The PDK used here is ASAP7 with modified .lib files: the timing, capacitance and power values were changed, while the .lef, .gds and wire RC files are unchanged. All results below are for the modified .lib, and differ from what the original PDK gives.

**src/rtl/rsa_modexp_seq.sv**
```systemverilog
// rsa_modexp_seq: sequencer between a host stream and the word-serial Montgomery modexp engine.
// Latency: host triplet -> eng_wr/eng_n/m/e 1 cycle; result word every 3 cycles (READ, capture, accept).
// Backpressure: in_ready only in LOAD; a held result word (out_valid & !out_ready) stalls further engine reads.
//
// Ports:
//   clk, reset (async, active-low)    : clock and reset
//   start / busy / done / error       : job control and status (error sticky, timeout build only)
//   in_valid / in_ready / in_n,m,e    : host operand stream, LS word first
//   eng_start / eng_wr / eng_n,m,e    : engine load interface (registered words)
//   eng_done / eng_get_result / eng_res : engine completion and result read-out
//   out_valid / out_ready / out_data / out_last : host result stream, LS word first
//
// Optional build macro RSA_SEQ_TIMEOUT_EN: adds a COMPUTE watchdog of TIMEOUT_CYCLES cycles
// that raises error and abandons the job. Without it error is tied low and COMPUTE waits forever.

module rsa_modexp_seq #(
  parameter int WORD_W         = 32,
  parameter int NUM_WORDS      = 32,
  parameter int TIMEOUT_CYCLES = 1048576
) (
  input  logic              clk,
  input  logic              reset,
  input  logic              start,
  output logic              busy,
  output logic              done,
  output logic              error,
  input  logic              in_valid,
  output logic              in_ready,
  input  logic [WORD_W-1:0] in_n,
  input  logic [WORD_W-1:0] in_m,
  input  logic [WORD_W-1:0] in_e,
  output logic              eng_start,
  output logic              eng_wr,
  output logic [WORD_W-1:0] eng_n,
  output logic [WORD_W-1:0] eng_m,
  output logic [WORD_W-1:0] eng_e,
  input  logic              eng_done,
  output logic              eng_get_result,
  input  logic [WORD_W-1:0] eng_res,
  output logic              out_valid,
  input  logic              out_ready,
  output logic [WORD_W-1:0] out_data,
  output logic              out_last
);

  localparam int               CNT_W    = $clog2(NUM_WORDS);
  localparam logic [CNT_W-1:0] LAST_IDX = CNT_W'(NUM_WORDS - 1);

  typedef enum logic [2:0] {IDLE, LOAD, COMPUTE, READ, HOLD} state_t;

  state_t           state, state_nxt;
  logic [CNT_W-1:0] load_cnt, rd_cnt;
  logic             capture;      // eng_res is valid this cycle (cycle after eng_get_result)
  logic             in_xfer, out_xfer, start_acc;
  logic             eng_done_ok;  // completion that is not masked by the final load strobe
  logic             timeout;

  assign in_xfer     = in_valid & in_ready;
  assign out_xfer    = out_valid & out_ready;
  assign start_acc   = (state == IDLE) & start;
  // The engine cannot have finished in the cycle it receives its final word.
  assign eng_done_ok = eng_done & ~eng_wr;
  assign out_last    = out_valid & (rd_cnt == LAST_IDX);

  always_comb begin
    state_nxt      = state;
    busy           = 1'b1;
    in_ready       = 1'b0;
    eng_start      = 1'b0;
    eng_get_result = 1'b0;
    case (state)
      IDLE: begin
        busy = 1'b0;
        if (start) state_nxt = LOAD;
      end
      LOAD: begin
        in_ready  = 1'b1;
        eng_start = 1'b1;
        if (in_valid && (load_cnt == LAST_IDX)) state_nxt = COMPUTE;
      end
      COMPUTE: begin
        // eng_start stays high through the final registered load strobe.
        eng_start = eng_wr;
        if (eng_done_ok)  state_nxt = READ;
        else if (timeout) state_nxt = IDLE;
      end
      READ: begin
        eng_get_result = 1'b1;
        state_nxt      = HOLD;
      end
      HOLD: begin
        if (out_valid && out_ready) state_nxt = (rd_cnt == LAST_IDX) ? IDLE : READ;
      end
      default: state_nxt = IDLE;
    endcase
  end

  always_ff @(posedge clk or negedge reset) begin
    if (!reset) begin
      state     <= IDLE;
      load_cnt  <= '0;
      rd_cnt    <= '0;
      eng_wr    <= 1'b0;
      eng_n     <= '0;
      eng_m     <= '0;
      eng_e     <= '0;
      capture   <= 1'b0;
      out_valid <= 1'b0;
      out_data  <= '0;
      done      <= 1'b0;
    end else begin
      state   <= state_nxt;
      eng_wr  <= in_xfer;
      capture <= (state == READ);
      done    <= (state == HOLD) & out_xfer & (rd_cnt == LAST_IDX);

      if (in_xfer) begin
        eng_n <= in_n;
        eng_m <= in_m;
        eng_e <= in_e;
      end

      // Counters saturate at the last index; the state exits happen there.
      if (start_acc) begin
        load_cnt <= '0;
        rd_cnt   <= '0;
      end else begin
        if (in_xfer && (load_cnt != LAST_IDX)) load_cnt <= load_cnt + 1'b1;
        if (out_xfer && (rd_cnt != LAST_IDX))  rd_cnt   <= rd_cnt + 1'b1;
      end

      if (capture) begin
        out_data  <= eng_res;
        out_valid <= 1'b1;
      end else if (out_xfer) begin
        out_valid <= 1'b0;
      end
    end
  end

`ifdef RSA_SEQ_TIMEOUT_EN
  localparam int               TMO_W    = (TIMEOUT_CYCLES > 1) ? $clog2(TIMEOUT_CYCLES) : 1;
  localparam logic [TMO_W-1:0] TMO_LAST = TMO_W'(TIMEOUT_CYCLES - 1);

  logic [TMO_W-1:0] tmo_cnt;

  // Fires in the TIMEOUT_CYCLES-th COMPUTE cycle unless the engine finishes in that same cycle.
  assign timeout = (state == COMPUTE) & (tmo_cnt == TMO_LAST) & ~eng_done_ok;

  always_ff @(posedge clk or negedge reset) begin
    if (!reset) begin
      tmo_cnt <= '0;
      error   <= 1'b0;
    end else begin
      tmo_cnt <= (state == COMPUTE) ? tmo_cnt + 1'b1 : '0;
      if (start_acc)    error <= 1'b0;
      else if (timeout) error <= 1'b1;
    end
  end
`else
  assign timeout = 1'b0;
  assign error   = 1'b0;
`endif

endmodule

```
**config.mk**
```make
export PLATFORM = asap7
export DESIGN_NAME = rsa_modexp_seq
export DESIGN_NICKNAME = d
export VERILOG_FILES = /design/src/rtl/rsa_modexp_seq.sv
export SDC_FILE = /design/constraint.sdc
export NUM_CORES = 1
export LEC_CHECK = 0
export BUFFER_PORTS_ARGS = -buffer_cell BUFx2_ASAP7_75t_R
export CAP_MARGIN = 30
export CORE_MARGIN = 0.75
export CORE_UTILIZATION = 37
export CORNER = WC
export CTS_CLUSTER_SIZE = 16
export DETAILED_ROUTE_END_ITERATION = 10
export GPL_TIMING_DRIVEN = 1
export PLACE_DENSITY = 0.72
export REMOVE_ABC_BUFFERS = 1
export SYNTH_ARGS = -nofsm -noshare
export SYNTH_HDL_FRONTEND = slang
export SYNTH_SLANG_ARGS = --single-unit
export WC_NLDM_LIB_FILES = /design/modified/asap7sc7p5t_AO_RVT_SS_nldm_211120.lib /design/modified/asap7sc7p5t_INVBUF_RVT_SS_nldm_220122.lib /design/modified/asap7sc7p5t_OA_RVT_SS_nldm_211120.lib /design/modified/asap7sc7p5t_SIMPLE_RVT_SS_nldm_211120.lib /design/modified/asap7sc7p5t_SEQ_RVT_SS_nldm_220123.lib
```
**constraint.sdc**
```tcl
# times in ps, capacitances in fF
create_clock -name clk -period 460 [get_ports clk]
set_clock_uncertainty 10 [all_clocks]
set_input_delay 46 -clock clk [delete_from_list [all_inputs] [get_ports clk]]
set_output_delay 46 -clock clk [all_outputs]
set_load 3 [all_outputs]
```
**asap7_excerpts/config.mk**
```make
# Some lines of asap7/config.mk
# A value set with ?= is a default, which the design's own settings replace.
export DONT_USE_CELLS          = *x1p*_ASAP7* *xp*_ASAP7*
export DONT_USE_CELLS          += SDF* ICG*
export IO_PLACER_H             ?= M4
export IO_PLACER_V             ?= M5
export PLACE_DENSITY ?= 0.60
export MIN_ROUTING_LAYER       ?= M2
export MIN_CLK_ROUTING_LAYER   ?= M4
export MAX_ROUTING_LAYER       ?= M7
```
**asap7_excerpts/tech.lef**
```lef
# Some lines of asap7/lef/asap7_tech_1x_201209.lef
LAYER M1
  TYPE ROUTING ;
  DIRECTION VERTICAL ;
  PITCH 0.036 ;
  WIDTH 0.018 ;
END M1
LAYER M2
  TYPE ROUTING ;
  DIRECTION HORIZONTAL ;
  WIDTH 0.018 ;
  PITCH 0.045 0.036 ;
END M2
LAYER M3
  TYPE ROUTING ;
  DIRECTION VERTICAL ;
  PITCH 0.036 ;
  WIDTH 0.018 ;
END M3
LAYER M4
  TYPE ROUTING ;
  DIRECTION HORIZONTAL ;
  PITCH 0.048 ;
  WIDTH 0.024 ;
END M4
LAYER M5
  TYPE ROUTING ;
  DIRECTION VERTICAL ;
  PITCH 0.048 ;
  WIDTH 0.024 ;
END M5
LAYER M6
  TYPE ROUTING ;
  DIRECTION HORIZONTAL ;
  PITCH 0.064 ;
  WIDTH 0.032 ;
END M6
LAYER M7
  TYPE ROUTING ;
  DIRECTION VERTICAL ;
  PITCH 0.064 ;
  WIDTH 0.032 ;
  TYPE ROUTING ;
  DIRECTION VERTICAL ;
END M7
# Some lines of asap7/lef/asap7sc7p5t_28_R_1x_220121a.lef
SITE asap7sc7p5t
  CLASS CORE ;
  SIZE 0.054 BY 0.270 ;
END asap7sc7p5t
```
**asap7_excerpts/setRC.tcl**
```tcl
# Some lines of asap7/setRC.tcl
# Resistance in kohm and capacitance in fF, per um of wire. Final timing uses extracted values instead.
set_layer_rc -layer M2 -resistance 4.62311E-02 -capacitance 1.84542E-01
set_layer_rc -layer M3 -resistance 3.63251E-02 -capacitance 1.53955E-01
set_layer_rc -layer M4 -resistance 2.03083E-02 -capacitance 1.89434E-01
set_layer_rc -layer M5 -resistance 1.93005E-02 -capacitance 1.71593E-01
set_layer_rc -layer M6 -resistance 1.18619E-02 -capacitance 1.76146E-01
set_layer_rc -layer M7 -resistance 1.25311E-02 -capacitance 1.47030E-01
set_wire_rc -signal -resistance 3.23151E-02 -capacitance 1.73323E-01
set_wire_rc -clock -resistance 5.13971E-02 -capacitance 1.44549E-01
```
**asap7_excerpts/modified/cells.lib**
```liberty
/* modified .lib: these are not the original PDK's values */
/* An excerpt, not the whole library; the values are the modified ones that the flow read. It holds,
   for a selection of cell families, the type with the most total area after synthesis (run 1). Some
   cells of the worst setup path after layout (run 1) are included. Delay tables are given for some
   arcs of that path, cut to the rows and columns near its slews and loads. Where several tables fit
   an arc's edges, the slowest sets its delay; tables that set no delay on this path are left out.
   The other tables are samples, cut to their first index points. Units and nominal conditions, the
   same in each file, are given once. Everything else is left out. */
/* /design/modified/asap7sc7p5t_AO_RVT_SS_nldm_211120.lib (modified) */
library (asap7sc7p5t_AO_RVT_SS_nldm_211120) {
  delay_model : table_lookup;
  capacitive_load_unit (1,ff);
  leakage_power_unit : "1pW";
  time_unit : "1ps";
  voltage_unit : "1V";
  nom_voltage : 0.63;
  lu_table_template (delay_template_7x7_x1) {
    variable_1 : input_net_transition;
    variable_2 : total_output_net_capacitance;
  }
  power_lut_template (power_template_7x7_x1) {
    variable_1 : input_transition_time;
    variable_2 : total_output_net_capacitance;
  }
  cell (AO21x1_ASAP7_75t_R) {
    area : 0.08748;
    leakage_power () {
      value : 893.519;
    }
    pin (Y) {
      direction : output;
      function : "(A1 * A2) + (B)";
      timing () {
        related_pin : "A1";
        timing_sense : positive_unate;
        timing_type : combinational;
        cell_rise (delay_template_7x7_x1) {
          index_1 ("5, 10, 20");
          index_2 ("0.72, 1.44");
          values ( \
            "19.379, 23.5027", \
            "20.3707, 24.4969", \
            "22.2887, 26.388" \
          );
        }
      }
      internal_power () {
        related_pin : "B";
        when : "(!A1 * !A2)";
        rise_power (power_template_7x7_x1) {
          index_1 ("5, 10");
          index_2 ("0.72, 1.44");
          values ( \
            "0.106512, 0.110006", \
            "0.103427, 0.107056" \
          );
        }
      }
    }
    pin (A1) {
      direction : input;
      capacitance : 0.519651;
      rise_capacitance : 0.519651;
      fall_capacitance : 0.512131;
    }
    pin (A2) {
      direction : input;
      capacitance : 0.533535;
      rise_capacitance : 0.533294;
      fall_capacitance : 0.533535;
    }
    pin (B) {
      direction : input;
      capacitance : 0.534432;
      rise_capacitance : 0.530594;
      fall_capacitance : 0.534432;
    }
  }
}
/* /design/modified/asap7sc7p5t_INVBUF_RVT_SS_nldm_220122.lib (modified) */
library (asap7sc7p5t_INVBUF_RVT_SS_nldm_211120) {
  lu_table_template (delay_template_7x7_x1) {
    variable_1 : input_net_transition;
    variable_2 : total_output_net_capacitance;
  }
  cell (BUFx10_ASAP7_75t_R) {
    area : 0.20412;
    pin (Y) {
      direction : output;
      function : "A";
      timing () {
        related_pin : "A";
        timing_sense : positive_unate;
        timing_type : combinational;
        cell_fall (delay_template_7x7_x1) {
          index_1 ("40, 80, 160");
          index_2 ("46.08, 92.16");
          values ( \
            "50.7329, 67.7333", \
            "60.3001, 77.334", \
            "74.1797, 91.2193" \
          );
        }
      }
    }
    pin (A) {
      direction : input;
      capacitance : 1.38198;
      rise_capacitance : 1.38198;
      fall_capacitance : 1.38171;
    }
  }
  cell (BUFx2_ASAP7_75t_R) {
    area : 0.0729;
    leakage_power () {
      value : 2055.63;
    }
    pin (Y) {
      direction : output;
      function : "A";
    }
    pin (A) {
      direction : input;
      capacitance : 0.622995;
      rise_capacitance : 0.622995;
      fall_capacitance : 0.622841;
    }
  }
  cell (INVx1_ASAP7_75t_R) {
    area : 0.04374;
    leakage_power () {
      value : 388.937;
    }
    pin (Y) {
      direction : output;
      function : "!A";
      timing () {
        related_pin : "A";
        timing_sense : negative_unate;
        timing_type : combinational;
        cell_fall (delay_template_7x7_x1) {
          index_1 ("40, 80");
          index_2 ("2.88, 5.76");
          values ( \
            "26.1778, 37.6155", \
            "36.1028, 50.3021" \
          );
        }
      }
    }
    pin (A) {
      direction : input;
      capacitance : 0.665581;
      rise_capacitance : 0.665581;
      fall_capacitance : 0.664829;
    }
  }
}
/* /design/modified/asap7sc7p5t_OA_RVT_SS_nldm_211120.lib (modified) */
library (asap7sc7p5t_OA_RVT_SS_nldm_211120) {
  lu_table_template (delay_template_7x7_x1) {
    variable_1 : input_net_transition;
    variable_2 : total_output_net_capacitance;
  }
  cell (OA21x2_ASAP7_75t_R) {
    area : 0.10206;
    pin (Y) {
      direction : output;
      function : "(A1 * B) + (A2 * B)";
      timing () {
        related_pin : "B";
        timing_sense : positive_unate;
        timing_type : combinational;
        when : "(A1 * !A2)";
        cell_fall (delay_template_7x7_x1) {
          index_1 ("20, 40");
          index_2 ("1.44, 2.88");
          values ( \
            "27.95, 32.0817", \
            "34.3328, 38.5037" \
          );
        }
      }
    }
    pin (A1) {
      direction : input;
      capacitance : 0.615606;
      rise_capacitance : 0.609997;
      fall_capacitance : 0.615606;
    }
    pin (A2) {
      direction : input;
      capacitance : 0.651509;
      rise_capacitance : 0.651509;
      fall_capacitance : 0.650574;
    }
    pin (B) {
      direction : input;
      capacitance : 0.63793;
      rise_capacitance : 0.63793;
      fall_capacitance : 0.630656;
    }
  }
  cell (OAI21x1_ASAP7_75t_R) {
    area : 0.11664;
    leakage_power () {
      value : 2157.41;
    }
    pin (Y) {
      direction : output;
      function : "(!A1 * !A2) + (!B)";
    }
    pin (A1) {
      direction : input;
      capacitance : 1.23389;
      rise_capacitance : 1.23389;
      fall_capacitance : 1.22218;
    }
    pin (A2) {
      direction : input;
      capacitance : 1.04924;
      rise_capacitance : 1.04924;
      fall_capacitance : 1.047;
    }
    pin (B) {
      direction : input;
      capacitance : 1.40107;
      rise_capacitance : 1.39997;
      fall_capacitance : 1.40107;
    }
  }
}
/* /design/modified/asap7sc7p5t_SIMPLE_RVT_SS_nldm_211120.lib (modified) */
library (asap7sc7p5t_SIMPLE_RVT_SS_nldm_211120) {
  lu_table_template (delay_template_7x7_x1) {
    variable_1 : input_net_transition;
    variable_2 : total_output_net_capacitance;
  }
  power_lut_template (power_template_7x7_x1) {
    variable_1 : input_transition_time;
    variable_2 : total_output_net_capacitance;
  }
  cell (AND2x2_ASAP7_75t_R) {
    area : 0.08748;
    leakage_power () {
      value : 1806.77;
    }
    pin (Y) {
      direction : output;
      function : "(A * B)";
      timing () {
        related_pin : "A";
        timing_sense : positive_unate;
        timing_type : combinational;
        cell_rise (delay_template_7x7_x1) {
          index_1 ("5, 10, 20");
          index_2 ("1.44, 2.88");
          values ( \
            "18.9822, 22.7883", \
            "19.9387, 23.743", \
            "21.696, 25.4884" \
          );
        }
      }
      internal_power () {
        related_pin : "B";
        rise_power (power_template_7x7_x1) {
          index_1 ("5, 10, 20");
          index_2 ("1.44, 2.88");
          values ( \
            "0.208272, 0.217347", \
            "0.205725, 0.214199", \
            "0.200398, 0.208247" \
          );
        }
      }
    }
    pin (A) {
      direction : input;
      capacitance : 0.451971;
      rise_capacitance : 0.451971;
      fall_capacitance : 0.441526;
    }
    pin (B) {
      direction : input;
      capacitance : 0.495292;
      rise_capacitance : 0.494787;
      fall_capacitance : 0.495292;
    }
  }
  cell (NAND2x1_ASAP7_75t_R) {
    area : 0.08748;
    leakage_power () {
      value : 591.542;
    }
    pin (Y) {
      direction : output;
      function : "(!A) + (!B)";
      timing () {
        related_pin : "A";
        timing_sense : negative_unate;
        timing_type : combinational;
        cell_rise (delay_template_7x7_x1) {
          index_1 ("5, 10, 20");
          index_2 ("0.72, 1.44, 2.88");
          values ( \
            "14.3414, 18.8888, 27.7922", \
            "15.9167, 20.5032, 29.4434", \
            "19.3061, 23.8648, 32.8053" \
          );
        }
      }
    }
    pin (A) {
      direction : input;
      capacitance : 1.03589;
      rise_capacitance : 1.03589;
      fall_capacitance : 0.99951;
    }
    pin (B) {
      direction : input;
      capacitance : 1.03538;
      rise_capacitance : 1.03527;
      fall_capacitance : 1.03538;
    }
  }
  cell (NOR2x1_ASAP7_75t_R) {
    area : 0.08748;
    leakage_power () {
      value : 1271.38;
    }
    pin (Y) {
      direction : output;
      function : "(!A * !B)";
      timing () {
        related_pin : "A";
        timing_sense : negative_unate;
        timing_type : combinational;
        cell_rise (delay_template_7x7_x1) {
          index_1 ("5, 10, 20");
          index_2 ("0.72, 1.44");
          values ( \
            "8.36682, 11.1569", \
            "9.34608, 12.1568", \
            "11.0413, 13.8731" \
          );
        }
      }
    }
    pin (A) {
      direction : input;
      capacitance : 0.977813;
      rise_capacitance : 0.949616;
      fall_capacitance : 0.977813;
    }
    pin (B) {
      direction : input;
      capacitance : 0.99388;
      rise_capacitance : 0.99388;
      fall_capacitance : 0.992088;
    }
  }
  cell (OR2x2_ASAP7_75t_R) {
    area : 0.08748;
    pin (Y) {
      direction : output;
      function : "(A) + (B)";
      timing () {
        related_pin : "B";
        timing_sense : positive_unate;
        timing_type : combinational;
        cell_fall (delay_template_7x7_x1) {
          index_1 ("80, 160, 320");
          index_2 ("1.44, 2.88");
          values ( \
            "48.8889, 53.7175", \
            "60.5288, 65.6297", \
            "75.1623, 80.7913" \
          );
        }
      }
    }
    pin (A) {
      direction : input;
      capacitance : 0.496686;
      rise_capacitance : 0.487875;
      fall_capacitance : 0.496686;
    }
    pin (B) {
      direction : input;
      capacitance : 0.511162;
      rise_capacitance : 0.511162;
      fall_capacitance : 0.510106;
    }
  }
  cell (OR3x1_ASAP7_75t_R) {
    area : 0.08748;
    leakage_power () {
      value : 1285.86;
    }
    pin (Y) {
      direction : output;
      function : "(A) + (B) + (C)";
    }
    pin (A) {
      direction : input;
      capacitance : 0.576638;
      rise_capacitance : 0.576638;
      fall_capacitance : 0.575861;
    }
    pin (B) {
      direction : input;
      capacitance : 0.536448;
      rise_capacitance : 0.529524;
      fall_capacitance : 0.536448;
    }
    pin (C) {
      direction : input;
      capacitance : 0.536995;
      rise_capacitance : 0.527614;
      fall_capacitance : 0.536995;
    }
  }
  cell (OR4x2_ASAP7_75t_R) {
    area : 0.11664;
    pin (Y) {
      direction : output;
      function : "(A) + (B) + (C) + (D)";
      timing () {
        related_pin : "A";
        timing_sense : positive_unate;
        timing_type : combinational;
        cell_fall (delay_template_7x7_x1) {
          index_1 ("40, 80, 160");
          index_2 ("5.76, 11.52, 23.04, 46.08");
          values ( \
            "79.6916, 95.9536, 123.687, 174.719", \
            "89.2501, 105.509, 133.269, 184.315", \
            "105.282, 121.922, 149.941, 201.044" \
          );
        }
      }
    }
    pin (A) {
      direction : input;
      capacitance : 0.580025;
      rise_capacitance : 0.580025;
      fall_capacitance : 0.577016;
    }
    pin (B) {
      direction : input;
      capacitance : 0.533156;
      rise_capacitance : 0.527104;
      fall_capacitance : 0.533156;
    }
    pin (C) {
      direction : input;
      capacitance : 0.530666;
      rise_capacitance : 0.523529;
      fall_capacitance : 0.530666;
    }
    pin (D) {
      direction : input;
      capacitance : 0.549449;
      rise_capacitance : 0.539637;
      fall_capacitance : 0.549449;
    }
  }
  cell (TIEHIx1_ASAP7_75t_R) {
    area : 0.04374;
    leakage_power () {
      value : 1.30908;
    }
    pin (H) {
      direction : output;
      function : "1";
    }
  }
  cell (XNOR2x2_ASAP7_75t_R) {
    area : 0.16038;
    leakage_power () {
      value : 3017.56;
    }
    pin (Y) {
      direction : output;
      function : "(A * B) + (!A * !B)";
      timing () {
        related_pin : "A";
        timing_sense : positive_unate;
        timing_type : combinational;
        when : "B";
        cell_rise (delay_template_7x7_x1) {
          index_1 ("5, 10");
          index_2 ("1.44, 2.88, 5.76");
          values ( \
            "18.0465, 21.377, 27.1315", \
            "18.7954, 22.1271, 27.8822" \
          );
        }
      }
    }
    pin (A) {
      direction : input;
      capacitance : 0.748819;
      rise_capacitance : 0.748143;
      fall_capacitance : 0.748819;
    }
    pin (B) {
      direction : input;
      capacitance : 0.712797;
      rise_capacitance : 0.712797;
      fall_capacitance : 0.642128;
    }
  }
}
/* /design/modified/asap7sc7p5t_SEQ_RVT_SS_nldm_220123.lib (modified) */
library (asap7sc7p5t_SEQ_RVT_SS_nldm_220123) {
  lu_table_template (delay_template_7x7) {
    variable_1 : input_net_transition;
    variable_2 : total_output_net_capacitance;
  }
  power_lut_template (passive_power_template_7x1) {
    variable_1 : input_transition_time;
  }
  cell (DFFASRHQNx1_ASAP7_75t_R) {
    area : 0.37908;
    leakage_power () {
      value : 4324.74;
    }
    pin (QN) {
      direction : output;
      function : "IQN";
      timing () {
        related_pin : "CLK";
        timing_sense : non_unate;
        timing_type : rising_edge;
        cell_rise (delay_template_7x7) {
          index_1 ("10, 20");
          index_2 ("2.88, 5.76");
          values ( \
            "77.1242, 94.529", \
            "80.0319, 97.4368" \
          );
        }
      }
    }
    pin (CLK) {
      direction : input;
      capacitance : 0.468701;
      rise_capacitance : 0.468701;
      fall_capacitance : 0.468068;
      internal_power () {
        when : "(!D * !RESETN * !SETN * !QN)";
        rise_power (passive_power_template_7x1) {
          index_1 ("5, 10, 20");
          values ( \
            "0.214391, 0.212803, 0.210288" \
          );
        }
      }
    }
    pin (D) {
      direction : input;
      capacitance : 0.570036;
      rise_capacitance : 0.570036;
      fall_capacitance : 0.563428;
    }
    pin (RESETN) {
      direction : input;
      capacitance : 0.760347;
      rise_capacitance : 0.760347;
      fall_capacitance : 0.757151;
    }
    pin (SETN) {
      direction : input;
      capacitance : 1.10852;
      rise_capacitance : 1.10852;
      fall_capacitance : 1.10797;
    }
    ff (IQN,IQNN) {
      clear : "!SETN";
      clocked_on : "CLK";
      next_state : "!D";
      preset : "!RESETN";
    }
  }
}
```
(results with the modified .lib)
---- Cells and area after synthesis (run 1), for the excerpt's cell types ----
cells by type
  cell                           number  area (sq um)
  DFFASRHQNx1                    145     54.967
  AO21x1                         131     11.460
  AND2x2                         130     11.372
  INVx1                          142     6.211
  BUFx2                          23      1.677
  OR3x1                          9       0.787
  OAI21x1                        4       0.467
  NOR2x1                         5       0.437
  OA21x2                         4       0.408
  OR2x2                          4       0.350
  NAND2x1                        3       0.262
  XNOR2x2                        1       0.160
  OR4x2                          1       0.117
  TIEHIx1                        1       0.044
  types not in the excerpt (16)  32      3.324
  all cells                      635     92.044

---- Cell delays on the worst setup path of the routed design (run 1) ----
Extracted parasitics: loads include the wires, and delays are computed at the effective capacitance, not at the whole load.
start of the path
  path kind ............................... reg-to-reg
  clock arrival at the launching flip-flop .. 94.1 ps
arc by arc
  cell         arc        edges         input wire delay (ps)  slew at the input (ps)  load capacitance (fF)  arc delay (ps)  output arrival (ps)
  DFFASRHQNx1  CLK -> QN  rise -> rise  0.0                    17.9                    3.97                   85.8            179.9
  INVx1        A -> Y     rise -> fall  0.3                    61.6                    4.19                   37.2            217.4
  OR4x2        A -> Y     fall -> fall  0.2                    46.0                    12.53                  98.5            316.1
  BUFx10       A -> Y     fall -> fall  2.5                    78.7                    65.01                  46.7            365.3
  OR2x2        B -> Y     fall -> fall  72.8                   231.7                   0.85                   64.9            503.1
  OA21x2       B -> Y     fall -> fall  0.1                    20.3                    0.77                   26.1            529.3
at the end point
  arrival time ............................ 529.3 ps
  data required time ...................... 534.0 ps
  setup slack ............................. 4.6 ps

(results with the modified .lib)
==> results of run 1 <==
==> how the worst max path moves through the flow <==
stage	startpoint	endpoint	slack, ps	cells past startpoint
floorplan	state[2]	load_cnt[0]	-110	4
global placement	state[2]	eng_e[23]	55	6
detailed placement	state[2]	eng_n[27]	50	6
CTS	state[2]	eng_e[31]	42	6
global route	state[2]	eng_m[23]	2	5
finish	state[2]	eng_m[23]	5	5
==> worst register-to-register path, delay by kind of cell, from the launching register on <==
kind / cells / stage delay (ps)
AND/OR/NAND/NOR: 2 / 236
buffers and inverters: 2 / 87
flip-flops: 1 / 86
AO/OA/AOI/OAI: 1 / 26
==> Yosys cell counts <==
library cell	count
AND2x2	130
AND3x1	12
AND4x1	1
AND5x1	1
AO21x1	131
AO32x1	1
AOI211x1	1
AOI21x1	2
AOI22x1	1
BUFx12f	1
BUFx2	23
BUFx3	4
BUFx6f	1
DFFASRHQNx1	145
INVx1	142
INVx2	1
INVx4	1
NAND2x1	3
NOR2x1	5
OA211x2	1
OA21x2	4
OAI21x1	4
OR2x2	4
OR3x1	9
OR4x1	2
OR4x2	1
OR5x1	1
TIEHIx1	1
TIELOx1	1
XNOR2x2	1
==> area by class of cell <==
cell class	count	share of cell area, %
Multi-Input combinational cell	315	19.17
Clock buffer	20	2.934
Sequential cell	145	37.36
Clock inverter	12	1.120
Inverter	144	4.321
Timing Repair Buffer	568	28.45
Tie cell	146	4.341
Tap cell	116	2.299
==> where the power goes <==
| part | leakage (nW) | switching (mW) | internal, mW |
|---|---|---|---|
| registers | 343 | 0.0402 | 0.434 |
| clock network | 110 | 0.142 | 0.293 |
| logic | 1050 | 0.347 | 0.434 |
==> per-stage QoR <==
stage / hold WS, ps / area, um^2 / worst slack [ps] / total power [mW]
5_1_grt: 0.06238 / 147.1 / 2.438 / 1.739
4_1_cts: -21.72 / 143.2 / 41.84 / 1.681
3_5_place_dp: 61.62 / 120.0 / 50.30 / 1.193
2_1_floorplan: 13.97 / 95.91 / -110.3 / 0.9133
6_report: -0.9648 / 147.1 / 4.636 / 1.692
3_3_place_gp: 60.62 / 120.0 / 54.75 / 1.190
==> registers in the layout, indices dropped and copies added, names as in the netlist <==
signal	flops
done	1
eng_m	32
rd_cnt	5
eng_wr	1
eng_n	32
load_cnt	5
out_valid	1
capture	1
eng_e	32
state	3
out_data	32
==> routing by layer <==
layer	vias to the layer above	share of wire (%)	global-route usage (%)	wire length, um
M1	3184	-	-	-
M2	4426	34	20.55	831
M3	642	50	20.07	1237
M4	181	11	2.743	264
M5	0	5.7	4.051	141
M6	0	0	0	0
M7	-	0	0	0
==> logic make-up (layout without fill, tap and decap cells) <==
family	after synthesis	after routing
xor gates and xnor gates	1	1
AOI/OAI and AO/OA	145	145
DFF	145	145
buffers and inverters	173	744
and+or+nand+nor	169	169
other	2	146
==> flow_summary.yaml, run 1 <==
clock_network:
  ctsResizeCount: 0
  buffer_count_from_post_cts_setup_fixing: 0
  clkSlewWorstSetupHoldPaths_ps: 20
  number_of_buffers_created_by_cts: 17
  hold_bufs_inserted_after_cts: 236
  ctsLongestPathBuffers: 2
  cts-htree-levels: 4
  cts_tree: "done"
  clk_root_buffer_cell: "BUFx4"
  number_of_sinks_driven_by_the_clock_tree: 145
  clock_latency_ps: 94
power_and_ir_drop:
  cellLeakagePower_nw: 1505
  p_per_area_nw_per_um2: 11500
  vdd_drop_max_uv: 5012
timing:
  timing.final.hold_violations: 2
  fin_crit_sh_pct: 98.99
  timing.final.crit_period_ps: 455.4
  finalHoldWorstSlack_ps: -0.9648
  slew_violations: 0
  setup-violations-final: 0
  timing.fmax_ghz: 2.196
  worstMarginPinSlew_ps: 246.9
  setup_repair_after_global_routing_missed_its_margin: "false"
  slew-limit-headroom_pct: 22.85
  finalSetupTns_ps: 0
synth:
  post_synthesis_share_of_cell_area_spent_on_xor_and_xnor_gates_pct: 0.1742
  compound_cell_area_share_of_the_yosys_netlist_pct: 14.26
  ys_types: 30
  post-synth-top-area-fraction_pct: 59.72
  mappedNetlistArea_um2: 92.04
  postSynthAreaPerCell_um2: 0.1450
  post-synth-top-area-cell: "DFFASRHQNx1"
  postSynthCellCount: 635
  post_synth_main_area_contributors: "DFFASRHQNx1, AO21x1, AND2x2, INVx1, BUFx2"
  synth_warnings: 1
  ys_ff_latch: 145
  post_synthesis_sequential_area_ratio_pct: 59.72
  synth-adder-area-share_pct: 0
  synth_simple_gate_area_share_pct: 16.20
  main_combinational_cell_family_by_area_after_synthesis: "simple AND/OR/NAND/NOR gates"
global_route:
  grt.overflow.total: 0
  grt_max_degree: 91
  grt_first_pass_wirelength_um: 3775
  grt_use_total_pct: 9.656
  first_global_vias: 8112
floorplanning:
  fp.dieArea_um2: 298.3
  rows: 58
  dieWidth_um: 17.27
  boundaryPins: 271
  core_area_um2: 246.1
  die_h_um: 17.27
  initial_utilization_pct: 37.40
hold_path:
  worst_hold_path_type: "in2async"
critical_path:
  cp_cell_sequence: "INVx1 -> OR4x2 -> BUFx10 -> OR2x2 -> OA21x2"
  regToRegEndpoint: "eng_m[23]"
  timing_worst_setup_path_type: "reg2reg"
  critical-path-max-stage-delay_ps: 99
  crit_buf_inv: 2
  worst-path-max-fanout: 90
  timing.critical_path.from_type: "flip-flop"
  worst_setup_path_end_kind: "flip-flop"
  rr_worst_depth: 5
  timing.critical_path.arrival_ps: 529
  worst_path_dominant_cell_family: "simple AND/OR/NAND/NOR gates"
  cp_data_required_time_ps: 534
  setup.reg_to_reg.worst_slack_ps: 5
  critical_register_to_register_path_startpoint: "state[2]"
  highest_delay_cell_along_the_critical_path: "OR4x2"
drt:
  total_via_count_in_the_routed_design: 8433
  detailedRoute.firstPassIterationCount: 4
  first_iter_violations: 175
  route.detailed.wl_per_inst_um: 1.688
  drt_drc_violations_left: 0
  route.detailed.vias_per_inst: 5.752
  drt.antenna.violating_nets: 0
  drt_total_wl_um: 2474
final_layout:
  fillerInstances: 1150
  diodes: 0
  area.sequential_um2: 54.97
  layoutNonFillerInstCount: 1466
  most_common_library_cell_in_the_layout_ignoring_fill_and_taps: "BUFx2"
  mostFrequentLayoutCells: "BUFx2, DFFASRHQNx1, TIEHIx1"
  postLayoutCoreUtil_pct: 59.78
  layout-area-overhead-vs-synth_pct: 59.83
  drive_above_1_share_pct: 55.04
  area_of_the_multi_input_gates_um2: 28.20
  nets: 1471
job:
  timing.max_cap.violations: 0
placed_design:
  portBuffers: 269
  post-dp-hpwl_um: 1512
  gp_routability_congestion: 0.5575
  placed_cells: 1144
status:
  outcome: "complete, but fails checks"
  violations_in_the_final_reports: "hold timing"
(Power assumes the default switching activity.)
==> inputs of run 2 (changes only) <==
Settings changed: GPL_ROUTABILITY_DRIVEN set to 1.
Clock period 460 ps to 467 ps, I/O delays scaled along.
(results with the modified .lib)
==> flow_summary.yaml, run 2 (synthesis gave the netlist of run 1 again) <==
critical_path:
  highest_delay_cell_along_the_critical_path: "DFFASRHQNx1"
  worst-path-max-fanout: 102
  rr_worst_depth: 5
  timing_worst_setup_path_type: "reg2reg"
  timing.critical_path.from_type: "flip-flop"
  regToRegEndpoint: "eng_m[23]"
  crit_buf_inv: 2
  critical_register_to_register_path_startpoint: "state[1]"
  cp_data_required_time_ps: 540
  cp_cell_sequence: "INVx2 -> OR4x2 -> BUFx10 -> OR2x2 -> OA21x2"
  worst_path_dominant_cell_family: "simple AND/OR/NAND/NOR gates"
  critical-path-max-stage-delay_ps: 101
  setup.reg_to_reg.worst_slack_ps: 54
  worst_setup_path_end_kind: "flip-flop"
  timing.critical_path.arrival_ps: 487
timing:
  slew-limit-headroom_pct: 25.63
  setup_repair_after_global_routing_missed_its_margin: "false"
  slew_violations: 0
  timing.final.hold_violations: 1
  finalHoldWorstSlack_ps: -3.650
  timing.fmax_ghz: 2.419
  finalSetupTns_ps: 0
  fin_crit_sh_pct: 88.52
  setup-violations-final: 0
  worstMarginPinSlew_ps: 238.0
  timing.final.crit_period_ps: 413.4
final_layout:
  layout-area-overhead-vs-synth_pct: 58.97
  mostFrequentLayoutCells: "BUFx2, DFFASRHQNx1, TIEHIx1"
  drive_above_1_share_pct: 54.74
  diodes: 0
  nets: 1463
  postLayoutCoreUtil_pct: 59.46
  most_common_library_cell_in_the_layout_ignoring_fill_and_taps: "BUFx2"
clock_network:
  clkSlewWorstSetupHoldPaths_ps: 20
  ctsResizeCount: 0
  number_of_buffers_created_by_cts: 17
  hold_bufs_inserted_after_cts: 235
  clk_root_buffer_cell: "BUFx4"
  buffer_count_from_post_cts_setup_fixing: 0
  clock_latency_ps: 95
  cts-htree-levels: 4
  cts_tree: "done"
  number_of_sinks_driven_by_the_clock_tree: 145
  ctsLongestPathBuffers: 2
floorplanning:
  fp.dieArea_um2: 298.3
  dieWidth_um: 17.27
  die_h_um: 17.27
  initial_utilization_pct: 37.40
  rows: 58
  core_area_um2: 246.1
  boundaryPins: 271
global_route:
  grt_max_degree: 103
  grt_use_total_pct: 9.549
  grt_first_pass_wirelength_um: 3727
  grt.overflow.total: 0
  first_global_vias: 7812
placed_design:
  gp_routability_congestion: 0.5527
  post-dp-hpwl_um: 1486
  portBuffers: 269
drt:
  first_iter_violations: 183
  drt.antenna.violating_nets: 0
  route.detailed.vias_per_inst: 5.765
  route.detailed.wl_per_inst_um: 1.678
  m4RoutedLength_um: 266
  drt_drc_violations_left: 0
  detailedRoute.firstPassIterationCount: 3
  m2_length_um: 852
  total_via_count_in_the_routed_design: 8400
  wl_m3_um: 1197
  drt_total_wl_um: 2445
status:
  outcome: "complete, but fails checks"
  violations_in_the_final_reports: "hold timing"
job:
  timing.max_cap.violations: 0
power_and_ir_drop:
  p_per_area_nw_per_um2: 11540
  vdd_drop_max_uv: 4677
  cellLeakagePower_nw: 1498
hold_path:
  worst_hold_path_type: "in2async"
## run 2: cell type report
class | instances | area (um^2)
clock inverters | 10 | 0.9331
clock buffers | 21 | 4.884
well taps | 116 | 3.383
inverters | 144 | 6.357
multi-input cells | 315 | 28.20
flip-flops and latches | 145 | 54.97
tie cells | 146 | 6.386
fillers | 1163 | 99.76
repair buffers | 560 | 41.22
## run 2: how the worst max path moves through the flow
stage | startpoint | endpoint | slack [ps] | cells past startpoint
after detailed placement | state[1] | eng_e[28] | 78 | 6
after global routing | state[2] | eng_n[7] | 51 | 6
final | state[1] | eng_m[23] | 54 | 5
after floorplan | state[2] | load_cnt[0] | -103 | 4
after CTS | state[1] | eng_e[19] | 71 | 6
after global placement | state[2] | eng_e[16] | 80 | 6
## run 2: metal layers
| metal | up-vias | GRT usage [%] |
|---|---|---|
| M2 | 4388 | 20.82 |
| M4 | 175 | 2.965 |
| M7 | - | 0 |
| M1 | 3167 | - |
| M5 | 2 | 3.644 |
| M3 | 666 | 19.53 |
| M6 | 2 | 0 |
## run 2: where the power goes
part,leakage (nW),switching (mW),internal (mW)
registers,343,0.0425,0.428
clock network,121,0.135,0.322
logic,1030,0.338,0.422
## run 2: tightest hold or removal path, stage by stage
cell,delay (ps)
BUFx2,14
BUFx2,17
BUFx5,47
## run 2: stage by stage
| step | power (mW) | setup WS (ps) | cells | hold WS (ps) | area, um^2 |
|---|---|---|---|---|---|
| 6_report | 1.689 | 53.61 | 1457 | -3.650 | 146.3 |
| 5_1_grt | 1.734 | 51.21 | 1457 | -4.013 | 146.3 |
| 4_1_cts | 1.678 | 70.87 | 1408 | -20.87 | 142.8 |
| 3_5_place_dp | 1.173 | 77.69 | 1142 | 62.46 | 119.8 |
| 3_3_place_gp | 1.170 | 79.85 | 1142 | 60.64 | 119.8 |
| 2_1_floorplan | 0.8996 | -103.3 | 750 | 14.67 | 95.91 |
==> inputs of run 3 (changes only) <==
Settings changed: BUFFER_PORTS_ARGS -buffer_cell BUFx2_ASAP7_75t_R to -buffer_cell BUFx4_ASAP7_75t_R, CORE_UTILIZATION 37 to 40, PLACE_DENSITY 0.72 to 0.77.
(results with the modified .lib)
==> flow_summary.yaml, run 3 (synthesis gave the netlist of run 1 again) <==
global_route:
  grt_first_pass_wirelength_um: 3667
  first_global_vias: 7736
  grt_use_total_pct: 10.12
  grt.overflow.total: 0
  grt_max_degree: 103
critical_path:
  worst_path_dominant_cell_family: "simple AND/OR/NAND/NOR gates"
  worst_setup_path_end_kind: "flip-flop"
  highest_delay_cell_along_the_critical_path: "DFFASRHQNx1"
  critical-path-max-stage-delay_ps: 100
  rr_worst_depth: 5
  critical_register_to_register_path_startpoint: "state[1]"
  crit_buf_inv: 2
  cp_data_required_time_ps: 540
  timing.critical_path.from_type: "flip-flop"
  timing.critical_path.arrival_ps: 506
  setup.reg_to_reg.worst_slack_ps: 34
  regToRegEndpoint: "eng_m[2]"
  cp_cell_sequence: "INVx2 -> OR4x2 -> BUFx10 -> OR2x2 -> OA21x2"
  worst-path-max-fanout: 102
  timing_worst_setup_path_type: "reg2reg"
floorplanning:
  fp.dieArea_um2: 277.9
  rows: 55
  initial_utilization_pct: 40.99
  die_h_um: 16.67
  dieWidth_um: 16.67
  boundaryPins: 271
  core_area_um2: 224.5
drt:
  route.detailed.vias_per_inst: 5.765
  first_iter_violations: 130
  drt_drc_violations_left: 0
  total_via_count_in_the_routed_design: 7714
  route.detailed.wl_per_inst_um: 1.694
  drt_total_wl_um: 2266
  detailedRoute.firstPassIterationCount: 3
  drt.antenna.violating_nets: 0
power_and_ir_drop:
  cellLeakagePower_nw: 1631
  vdd_drop_max_uv: 4951
  p_per_area_nw_per_um2: 12220
final_layout:
  layout-area-overhead-vs-synth_pct: 58.01
  layoutNonFillerInstCount: 1338
  nets: 1349
  area.sequential_um2: 54.97
  diodes: 0
  area_of_the_multi_input_gates_um2: 28.20
  drive_above_1_share_pct: 50.57
  postLayoutCoreUtil_pct: 64.77
  fillerInstances: 1006
  most_common_library_cell_in_the_layout_ignoring_fill_and_taps: "BUFx4"
  mostFrequentLayoutCells: "BUFx4, BUFx2, DFFASRHQNx1, TIEHIx1, INVx1"
timing:
  setup_repair_after_global_routing_missed_its_margin: "false"
  setup-violations-final: 0
  slew-limit-headroom_pct: 18.01
  timing.final.hold_violations: 0
  slew_violations: 0
  post_route_setup_slack_ps: 34.46
  worstMarginPinSlew_ps: 262.4
  finalHoldWorstSlack_ps: 6.289
  timing.fmax_ghz: 2.312
  fin_crit_sh_pct: 92.62
  timing.final.crit_period_ps: 432.5
placed_design:
  dpl_worst_slack_ps: 80.92
  placed_cells: 1137
  portBuffers: 269
  gp_routability_congestion: 0.5323
  post-dp-hpwl_um: 1521
clock_network:
  hold_bufs_inserted_after_cts: 167
  cts_tree: "done"
  clkSlewWorstSetupHoldPaths_ps: 20
  cts-htree-levels: 4
  ctsResizeCount: 0
  number_of_buffers_created_by_cts: 17
  number_of_sinks_driven_by_the_clock_tree: 145
  clk_root_buffer_cell: "BUFx4"
  clock_latency_ps: 94
  ctsLongestPathBuffers: 2
  buffer_count_from_post_cts_setup_fixing: 0
hold_path:
  worst_hold_path_type: "in2reg"
  min-delay-start: "in_m[6]"
  hold_end: "eng_m[6]"
  min_path_cells: 4
job:
  timing.max_cap.violations: 0
status:
  outcome: "completed"
## run 3: where the power goes
| group | internal (mW) | total, mW | switching (mW) | leakage [nW] |
|---|---|---|---|---|
| logic | 0.541 | 0.872 | 0.329 | 1170 |
| registers | 0.428 | 0.471 | 0.0423 | 343 |
| clock network | 0.303 | 0.435 | 0.132 | 115 |
| total | 1.27 | 1.78 | 0.503 | 1630 |
## run 3: worst register-to-register path, delay by kind of cell, from the launching register on
kind                   cells  stage delay [ps]
AO/OA/AOI/OAI              1               26
flip-flops                 1              100
buffers and inverters      2               69
AND/OR/NAND/NOR            2              218
## run 3: cell type report
class | count | share of cell area [%]
Sequential cell | 145 | 37.79
Timing Repair Buffer | 446 | 27.98
Tap cell | 110 | 2.206
Clock buffer | 21 | 3.178
Tie cell | 146 | 4.391
Inverter | 144 | 4.371
Multi-Input combinational cell | 315 | 19.39
Clock inverter | 11 | 0.6917
## run 3: how the worst max path moves through the flow
stage             start           to  slack (ps)  depth (start not counted)
2_1_floorplan  state[2]  load_cnt[0]        -103                          4
3_3_place_gp   state[1]  load_cnt[0]          84                          5
3_5_place_dp   state[1]  load_cnt[0]          81                          5
4_1_cts        state[1]  load_cnt[0]          74                          5
5_1_grt        state[1]     eng_m[2]          41                          5
6_report       state[1]     eng_m[2]          34                          5
## run 3: metrics by stage
step	total power, mW	setup TNS (ps)	cell area [um^2]
floorplan	0.8996	-9202	95.91
global placement	1.309	0	127.5
detailed placement	1.315	0	127.5
CTS	1.783	0	145.3
global route	1.825	0	145.4
finish	1.777	0	145.4
## run 3: per-layer routing
metal	part of all wire [%]	track usage [%]	wire length, um	vias up
M2	34	21.65	773	4041
M3	49	20.66	1104	563
M6	0	0	0	2
M1	-	-	-	2940
M5	5.5	3.706	124	2
M7	0	0	0	-
M4	12	3.642	263	166
